[src/rtl/fft_energy_pkg.sv]
// Shared types, default widths and helpers for the FFT band-energy block.
package fft_energy_pkg;

  localparam int unsigned W_DEF      = 16;
  localparam int unsigned NBANDS_DEF = 4;
  localparam int unsigned NFFT_DEF   = 1024;

  typedef logic [1:0] state_t;
  localparam state_t IDLE   = 2'd0;
  localparam state_t ACCUM  = 2'd1;
  localparam state_t DRAIN  = 2'd2;
  localparam state_t OUTPUT = 2'd3;

  // Unsigned add clamped to 2^width-1; operands zero-extended to 64 bits by the caller.
  function automatic logic [63:0] sat_add(input logic [63:0] a, input logic [63:0] b,
                                          input int unsigned width);
    logic [64:0] sum;
    logic [64:0] lim;
    sum = {1'b0, a} + {1'b0, b};
    lim = (65'd1 << width) - 65'd1;
    return (sum > lim) ? lim[63:0] : sum[63:0];
  endfunction

endpackage

[src/rtl/fft_mag_sq_pipe.sv]
// Two-stage |X|^2 pipeline: S1 squares re/im, S2 sums them and resolves the band.
module fft_mag_sq_pipe
  import fft_energy_pkg::*;
#(
  parameter int unsigned W      = W_DEF,
  parameter int unsigned NBANDS = NBANDS_DEF,
  parameter int unsigned BIN_W  = $clog2(NFFT_DEF),
  parameter int unsigned BAND_W = (NBANDS > 1) ? $clog2(NBANDS) : 1,
  localparam int unsigned MAG_W = 2 * W + 1
) (
  input  logic                         clk,
  input  logic                         reset,
  input  logic                         flush,
  input  logic                         in_valid,
  input  logic signed [W-1:0]          in_real,
  input  logic signed [W-1:0]          in_imag,
  input  logic [BIN_W-1:0]             in_bin,
  input  logic [(NBANDS+1)*BIN_W-1:0]  edges,
  output logic                         s2_valid,
  output logic [MAG_W-1:0]             s2_mag,
  output logic [BAND_W-1:0]            s2_band,
  output logic                         s2_hit
);

  logic signed [2*W-1:0] re2_c;
  logic signed [2*W-1:0] im2_c;
  logic                  s1_valid;
  logic [2*W-1:0]        s1_re2;
  logic [2*W-1:0]        s1_im2;
  logic [BIN_W-1:0]      s1_bin;
  logic [BAND_W-1:0]     band_c;
  logic                  hit_c;

  assign re2_c = (2*W)'(in_real) * (2*W)'(in_real);
  assign im2_c = (2*W)'(in_imag) * (2*W)'(in_imag);

  // Descending scan so the lowest matching band wins on overlapping edges.
  always_comb begin
    band_c = '0;
    hit_c  = 1'b0;
    for (int b = NBANDS - 1; b >= 0; b--) begin
      if (s1_bin >= edges[b*BIN_W +: BIN_W] && s1_bin < edges[(b+1)*BIN_W +: BIN_W]) begin
        band_c = BAND_W'(b);
        hit_c  = 1'b1;
      end
    end
  end

  always_ff @(posedge clk) begin
    if (reset) begin
      s1_valid <= 1'b0;
      s1_re2   <= '0;
      s1_im2   <= '0;
      s1_bin   <= '0;
      s2_valid <= 1'b0;
      s2_mag   <= '0;
      s2_band  <= '0;
      s2_hit   <= 1'b0;
    end else begin
      s1_valid <= in_valid;
      if (in_valid) begin
        s1_re2 <= re2_c;
        s1_im2 <= im2_c;
        s1_bin <= in_bin;
      end
      s2_valid <= s1_valid & ~flush;
      s2_mag   <= MAG_W'(s1_re2) + MAG_W'(s1_im2);
      s2_band  <= band_c;
      s2_hit   <= hit_c;
    end
  end

endmodule

[src/rtl/fft_band_energy.sv]
// Per-frame band energy from a streaming FFT; optional peak tracking under FFT_BAND_PEAK_EN.
module fft_band_energy
  import fft_energy_pkg::*;
#(
  parameter int unsigned W      = W_DEF,
  parameter int unsigned NBANDS = NBANDS_DEF,
  parameter int unsigned NFFT   = NFFT_DEF,
  localparam int unsigned BIN_W = $clog2(NFFT),
  localparam int unsigned MAG_W = 2 * W + 1,
  localparam int unsigned ACC_W = 2 * W + 1 + BIN_W
) (
  input  logic                         clk,
  input  logic                         reset,
  input  logic                         fft_valid,
  input  logic                         fft_sop,
  input  logic                         fft_eop,
  input  logic signed [W-1:0]          fft_real,
  input  logic signed [W-1:0]          fft_imag,
  input  logic [(NBANDS+1)*BIN_W-1:0]  band_edge,
  output logic [NBANDS*ACC_W-1:0]      band_energy,
  output logic                         energy_valid,
  output logic                         frame_err
`ifdef FFT_BAND_PEAK_EN
  ,
  output logic [BIN_W-1:0]             peak_bin,
  output logic [MAG_W-1:0]             peak_mag
`endif
);

  localparam int unsigned BAND_W   = (NBANDS > 1) ? $clog2(NBANDS) : 1;
  localparam logic [BIN_W-1:0] LAST_BIN = BIN_W'(NFFT - 1);

  state_t                      state, state_n;
  logic [BIN_W-1:0]            bin_cnt, bin_cnt_n, bin_idx_c;
  logic [1:0]                  drain_cnt, drain_cnt_n;
  logic                        accept_c, start_c, err_c, publish_c;
  logic [(NBANDS+1)*BIN_W-1:0] edge_q;
  logic                        s2_valid, s2_hit;
  logic [MAG_W-1:0]            s2_mag;
  logic [BAND_W-1:0]           s2_band;
  logic [ACC_W-1:0]            acc [NBANDS];

  fft_mag_sq_pipe #(
    .W      (W),
    .NBANDS (NBANDS),
    .BIN_W  (BIN_W),
    .BAND_W (BAND_W)
  ) u_pipe (
    .clk      (clk),
    .reset    (reset),
    .flush    (start_c),
    .in_valid (accept_c),
    .in_real  (fft_real),
    .in_imag  (fft_imag),
    .in_bin   (bin_idx_c),
    .edges    (edge_q),
    .s2_valid (s2_valid),
    .s2_mag   (s2_mag),
    .s2_band  (s2_band),
    .s2_hit   (s2_hit)
  );

  always_ff @(posedge clk) begin
    if (reset) begin
      state     <= IDLE;
      bin_cnt   <= '0;
      drain_cnt <= '0;
    end else begin
      state     <= state_n;
      bin_cnt   <= bin_cnt_n;
      drain_cnt <= drain_cnt_n;
    end
  end

  // A start (first or restarting sop) clears accumulators and flushes in-flight bins.
  always_comb begin
    state_n     = state;
    bin_cnt_n   = bin_cnt;
    drain_cnt_n = drain_cnt;
    bin_idx_c   = bin_cnt;
    accept_c    = 1'b0;
    start_c     = 1'b0;
    err_c       = 1'b0;
    publish_c   = 1'b0;
    case (state)
      IDLE: begin
        if (fft_valid && fft_sop) begin
          accept_c    = 1'b1;
          start_c     = 1'b1;
          bin_idx_c   = '0;
          bin_cnt_n   = BIN_W'(1);
          drain_cnt_n = '0;
          state_n     = fft_eop ? DRAIN : ACCUM;
        end
      end
      ACCUM: begin
        if (fft_valid) begin
          accept_c    = 1'b1;
          drain_cnt_n = '0;
          if (fft_sop) begin
            start_c   = 1'b1;
            err_c     = 1'b1;
            bin_idx_c = '0;
            bin_cnt_n = BIN_W'(1);
            if (fft_eop) state_n = DRAIN;
          end else begin
            bin_cnt_n = bin_cnt + BIN_W'(1);
            if (fft_eop) begin
              state_n = DRAIN;
            end else if (bin_cnt == LAST_BIN) begin
              err_c   = 1'b1;
              state_n = DRAIN;
            end
          end
        end
      end
      DRAIN: begin
        if (drain_cnt == 2'd2) begin
          publish_c = 1'b1;
          state_n   = OUTPUT;
        end else begin
          drain_cnt_n = drain_cnt + 2'd1;
        end
      end
      OUTPUT: state_n = IDLE;
      default: state_n = IDLE;
    endcase
  end

  always_ff @(posedge clk) begin
    if (reset || start_c) begin
      for (int b = 0; b < NBANDS; b++) acc[b] <= '0;
    end else if (s2_valid && s2_hit) begin
      acc[s2_band] <= ACC_W'(sat_add(64'(acc[s2_band]), 64'(s2_mag), ACC_W));
    end
  end

  always_ff @(posedge clk) begin
    if (reset) begin
      edge_q       <= '0;
      band_energy  <= '0;
      energy_valid <= 1'b0;
      frame_err    <= 1'b0;
    end else begin
      energy_valid <= publish_c;
      frame_err    <= err_c;
      if (start_c) edge_q <= band_edge;
      if (publish_c) begin
        for (int b = 0; b < NBANDS; b++) band_energy[b*ACC_W +: ACC_W] <= acc[b];
      end
    end
  end

`ifdef FFT_BAND_PEAK_EN
  logic [BIN_W-1:0] p1_bin, p2_bin, pk_bin_q;
  logic [MAG_W-1:0] pk_mag_q;

  // Bin index delayed to line up with s2_mag; strict compare keeps the lowest bin on ties.
  always_ff @(posedge clk) begin
    if (reset) begin
      p1_bin   <= '0;
      p2_bin   <= '0;
      pk_bin_q <= '0;
      pk_mag_q <= '0;
      peak_bin <= '0;
      peak_mag <= '0;
    end else begin
      if (accept_c) p1_bin <= bin_idx_c;
      p2_bin <= p1_bin;
      if (start_c) begin
        pk_bin_q <= '0;
        pk_mag_q <= '0;
      end else if (s2_valid && s2_mag > pk_mag_q) begin
        pk_bin_q <= p2_bin;
        pk_mag_q <= s2_mag;
      end
      if (publish_c) begin
        peak_bin <= pk_bin_q;
        peak_mag <= pk_mag_q;
      end
    end
  end
`endif

endmodule

[config.mk]
export PLATFORM = asap7
export DESIGN_NAME = fft_band_energy
export DESIGN_NICKNAME = d
export VERILOG_FILES = /design/src/rtl/fft_energy_pkg.sv /design/src/rtl/fft_mag_sq_pipe.sv /design/src/rtl/fft_band_energy.sv
export SDC_FILE = /design/constraint.sdc
export NUM_CORES = 2
export LEC_CHECK = 0
export BUFFER_PORTS_ARGS = -buffer_cell BUFx3_ASAP7_75t_R
export CORE_ASPECT_RATIO = 0.6
export CORE_MARGIN = 1.5
export CORE_UTILIZATION = 65
export CORNER = BC
export CTS_CLUSTER_DIAMETER = 40
export DETAILED_ROUTE_END_ITERATION = 10
export GPL_ROUTABILITY_DRIVEN = 0
export GPL_TIMING_DRIVEN = 0
export HOLD_SLACK_MARGIN = 8.0
export PLACE_DENSITY = 0.89
export SLEW_MARGIN = 30
export SYNTH_ARGS = -nofsm -noshare
export SYNTH_HDL_FRONTEND = slang
export SYNTH_SLANG_ARGS = --single-unit
export TNS_END_PERCENT = 20
[constraint.sdc]
# times in ps, capacitances in fF
create_clock -name clk -period 1830 [get_ports clk]
set_input_delay 91.5 -clock clk [delete_from_list [all_inputs] [get_ports clk]]
set_output_delay 91.5 -clock clk [all_outputs]
set_load 1 [all_outputs]
After elaboration in Yosys (flattened, before gate mapping). Memories as Yosys holds them, arrays and structs flattened. A register that Yosys moved wholly into a read port is not among the register bits. Cells that the tools add are included.

Shift operators: 0. Muxes and demuxes: 48. $mul: 2. $add $sub $neg: 4. Divide/modulo/power cells: 0. Equality and inequality tests: 11. Reductions and logical operators: 17. Bitwise operators: 4. Order comparisons: 9.

Operator list (count): 43-bit 2-to-1 mux (2); 16-bit by 16-bit multiplier with 32-bit output (2); 10-bit 2-to-1 mux (6); 43-bit by 33-bit adder with 44-bit output (1); 44-bit by 43-bit > comparator with 1-bit output, second input constant (1); 43-bit OR reduction (1); 10-bit greater-or-equal comparator (4); 10-bit < comparator (4); 10-bit one-hot mux with 2 select lines (2); 32-bit by 32-bit adder with 33-bit output (1); 2-bit 2-to-1 mux (14); 1-bit 2-to-1 mux (20); 10-bit by 1-bit adder with 10-bit output, second input constant (1); 10-bit == test, second input constant (1); 2-bit != test, second input constant (4); 2-bit one-hot mux with 4 select lines (1); 2-bit == test, second input constant (3); 1-bit logical AND (6); 3-bit != test, second input constant (2); 2-bit one-hot mux with 3 select lines (1); 3-bit OR reduction (2); 5-bit AND reduction (1); 1-bit one-hot mux with 2 select lines (2); 4-bit AND reduction (1); 10 further kinds (12).

Register bits after elaboration: 178. Memories: 1. Latch bits: 0. Memory bits (read-only): 0. RAM bits: 172. Input port bits: 87.

Memory list: acc (depth 4, bits a word 43, rd ports 5, clocked after memory_dff 4, write ports 4, RTL line fft_band_energy.sv:41) `logic [ACC_W-1:0] acc [NBANDS];`.

Logic depth before layout (Yosys ltp).
Depth after elaboration: 8. Gate-level depth with buffers: 34.

Hierarchy. Synthesis repeated with hierarchy kept, for this count alone.

Cells, all modules: 5258. Area, all modules: 629.462 µm².

Modules (own cells, without submodules): fft_mag_sq_pipe (area an instance 324.886 µm², cells an instance 2774, seq. area each 32.076 µm², times used 1); fft_band_energy (area an instance 304.576 µm², cells an instance 2484, seq. area each 119.556 µm², times used 1).

Worst setup path after synthesis. OpenSTA, ideal clock, no wires.

Path type: input -> register. Start point: in fft_imag[4]. End point: reg u_pipe.s1_im2[30]. Required time: 1815.2 ps. Data arrival time: 791.5 ps. Slack: 1023.7 ps. Cell stages on the path: 27. Buffers on the path: 3. Library setup time: 14.8 ps. Cells stage by stage: BUFx2 BUFx2 BUFx2 NAND2x1 FAx1 FAx1 INVx1 FAx1 INVx1 FAx1 INVx1 FAx1 INVx1 FAx1 OAI22x1 AO32x1 AO21x1 AO21x1 AO211x2 AOI221x1 OR4x1 MAJx2 MAJx2 MAJx2 MAJx2 XNOR2x2 AOI21x1.

Cells in the longest elaborated chain, start to end: 1.

Ends and longest elaborated chain: start: declaration (RTL line fft_band_energy.sv:18) `input logic signed [W-1:0] fft_imag,`; 16-bit by 16-bit multiplier with 32-bit output (RTL line fft_mag_sq_pipe.sv:35) `assign im2_c = (2*W)'(in_imag) * (2*W)'(in_imag);`; end signal: assignment (RTL line fft_mag_sq_pipe.sv:63) `s1_im2 <= im2_c;`; end: declaration (RTL line fft_mag_sq_pipe.sv:29) `logic [2*W-1:0] s1_im2;`.

No other way between the ends. A chain may end at the register's enable or synchronous reset.

==> flow_summary.json <==
{
  "drc": 0,
  "whs_endpoint": "edge_q[42]$_SDFFE_PP0P_",
  "cts_buffer_depth": 3,
  "ys_seq_area_frac": 0.249,
  "worstSetupEndpointType": "register",
  "p_switching_uw": 1640,
  "ys_ff_latch": 520,
  "final_util": 0.699,
  "ios": 261,
  "setup_viol": 0,
  "worstPathRequired_ps": 1897,
  "rsz0062_at_grt": "no",
  "yosysTopAreaCell": "DFFHQNx1",
  "place_hpwl_um": 12000,
  "p_total_uw": 3860,
  "max_cap_viol_count": 0,
  "whs_ps": 26.7,
  "numCtsBuffers": 25,
  "yosysMostFrequentCell": "INVx1",
  "critPathKind": "register to register",
  "wl_per_cell_um": 2.68,
  "worst_pin_slew_ps": 133,
  "finClkSkew_ps": 12.8,
  "nNetsFinal": 5731,
  "dpl-instance-area_um2": 638,
  "relSlewSlack": 0.585,
  "grt_usage": 0.152,
  "r2r-end": "acc[3][42]$_DFFE_PP_",
  "clock_latency_ps": 82,
  "min_period_over_period": 0.460,
  "cts_root_buf": "BUFx8",
  "slowest_stage": "DFFHQNx1",
  "swShare": 0.425,
  "grt_pass1_vias": 40400,
  "hold_buffers": 0,
  "synthesis.nets": 5460,
  "power_density_mw_per_mm2": 5950,
  "ir_drop_v": 0.00666,
  "fp.dieH_um": 26.7,
  "syn_area_um2": 610,
  "hold_depth": 2,
  "finalSetupTns_ps": 0,
  "finalHoldViolCount": 0,
  "cp_max_fo": 10,
  "finalWirelength_um": 14800,
  "via_per_inst": 8.27,
  "async_reset_ff_frac": 0,
  "crit_path_start_kind": "register",
  "cts_tree": "done",
  "grt_overflow": 0,
  "syn_inst": 5032,
  "synth_top_cell_area_share": 0.249,
  "p_int_uw": 2220,
  "reg2reg_depth": 33,
  "rrSetupSlack_ps": 989,
  "grt_max_degree": 28,
  "drtPass1Iterations": 6,
  "grt_pass1_wl_um": 22200,
  "antenna_left": 0,
  "synthTopCellsByArea": "DFFHQNx1 25%, FAx1 11%, XNOR2x2 8.2%, OA211x2 7.0%, INVx1 6.8%",
  "numClockSinks": 520,
  "max_stage_delay_ps": 43,
  "synthFlopType": "DFFHQNx1",
  "drv_slew": 0,
  "die-area_mm2": 0.00114,
  "fmax_ghz": 1.19,
  "diodes": 0,
  "crit_arrival_ps": 908,
  "path_clk_slew_ps": 18,
  "postCtsSetupBuffers": 0,
  "min_period_ps": 841,
  "post_cts_resized": 0,
  "rows": 87,
  "outcome": "completed",
  "port_buffers": 244,
  "reg2reg_from": "u_pipe.s2_band[0]$_SDFF_PP0_",
  "coreArea_um2": 929,
  "start_util": 0.657,
  "drive_gt1_frac": 0.411,
  "final_area_um2": 649,
  "drt-initial-drc-count": 1350,
  "syn2layout_area_growth_pct": 6.36,
  "p_leak_uw": 0.487,
  "die_w_um": 42.5,
  "min_from": "band_edge[42]",
  "yosysWarnings": 1,
  "comb_power_share": 0.785,
  "synth_common_cells": "948 x INVx1, 520 x DFFHQNx1, 367 x OA211x2, 341 x FAx1, 314 x AND2x2",
  "min_path_type": "primary input to register",
  "via_count": 45800,
  "ys_types": 48,
  "syn_avg_cell_area_um2": 0.121,
  "h-tree-depth": 1,
  "pwr-share-clk": 0.081,
  "seqPwrFrac": 0.134
}
cell usage in the layout (no fill, tap or decap), types with 162 or more instances in the layout:
cell type / instances
AND2x2: 314
DFFHQNx1: 520
XNOR2x2: 311
AO21x1: 241
BUFx2: 297
BUFx3: 248
FAx1: 341
NAND2x1: 283
INVx1: 948
MAJx2: 207
XOR2x2: 162
AND3x1: 209
OR3x1: 236
OA211x2: 367
worst max-delay path, delay by kind of cell (launching register included):
family	cells	cell delay [ps]
XOR/XNOR	1	17
AO/OA/AOI/OAI	10	247
flip-flops	1	43
adder cells (fa/ha/maj)	9	203
AND/OR/NAND/NOR	4	66
buffers and inverters	9	237
metrics by stage:
step | std cells | setup WS, ps
after detailed placement | 5494 | 924
after global placement | 5494 | 939
after CTS | 5539 | 1002
after global routing | 5539 | 973
after floorplan | 5032 | 1024
final | 5539 | 989
area by class of cell:
class	count	area (µm²)
plain buffers	307	23.6
clock buffers	40	10.3
clock inverters	5	0.831
fillers	4366	280
inverters	949	41.6
multi-input cells	3255	393
flip-flops and latches	520	152
well taps	218	6.36
tie cells	1	0.0437
repair buffers	244	21.3
flip-flops by register name (all words and copies together), names as in the netlist:
register and flops:
energy_valid 1, u_pipe.s2_mag 33, frame_err 1, edge_q 50, u_pipe.s1_im2 31, u_pipe.s1_re2 31
u_pipe.s1_bin 10, drain_cnt 2, state 2, bin_cnt 10, u_pipe.s2_hit 1, band_energy 172
u_pipe.s2_band 2, acc 172, u_pipe.s2_valid 1, u_pipe.s1_valid 1
per-layer routing:
layer / GRT usage / routed length, µm
M3: 0.302 / 6940
M2: 0.372 / 4830
M6: 0 / 15
M5: 0.0270 / 480
M7: 0 / 0
M4: 0.0425 / 2570
worst max-delay path by stage:
stage	from	to	slack, ps	cells after the start
floorplan	fft_imag[4]	u_pipe.s1_im2[30]$_SDFFE_PP0P_	1024	27
global placement	fft_imag[7]	u_pipe.s1_im2[30]$_SDFFE_PP0P_	939	27
detailed placement	fft_imag[7]	u_pipe.s1_im2[30]$_SDFFE_PP0P_	924	27
CTS	u_pipe.s2_band[0]$_SDFF_PP0_	acc[3][42]$_DFFE_PP_	1002	33
global route	fft_imag[7]	u_pipe.s1_im2[30]$_SDFFE_PP0P_	973	27
finish	u_pipe.s2_band[0]$_SDFF_PP0_	acc[3][42]$_DFFE_PP_	989	33
power groups by stage:
| stage | Clock, µW | Sequential (µW) | Combinational [µW] |
|---|---|---|---|
| final | 314 | 516 | 3030 |
| after global routing | 323 | 517 | 3150 |
| after CTS | 312 | 516 | 3020 |
| after detailed placement | 0 | 530 | 3020 |
| after global placement | 0 | 530 | 2990 |
| after floorplan | 0 | 523 | 2770 |
cell families (layout without fill, tap and decap cells):
| group | count (synthesis) | count (layout) | synth area share |
|---|---|---|---|
| and+or+nand+nor | 1328 | 1328 | 0.194 |
| buffers and inverters | 1256 | 1545 | 0.107 |
| AOI/OAI and AO/OA | 905 | 905 | 0.167 |
| adders and majority gates | 548 | 548 | 0.159 |
| DFF | 520 | 520 | 0.249 |
| xor gates and xnor gates | 474 | 474 | 0.125 |
| other | 1 | 1 | 0.0000717 |
Note: power is estimated with default switching activity, not from simulation.
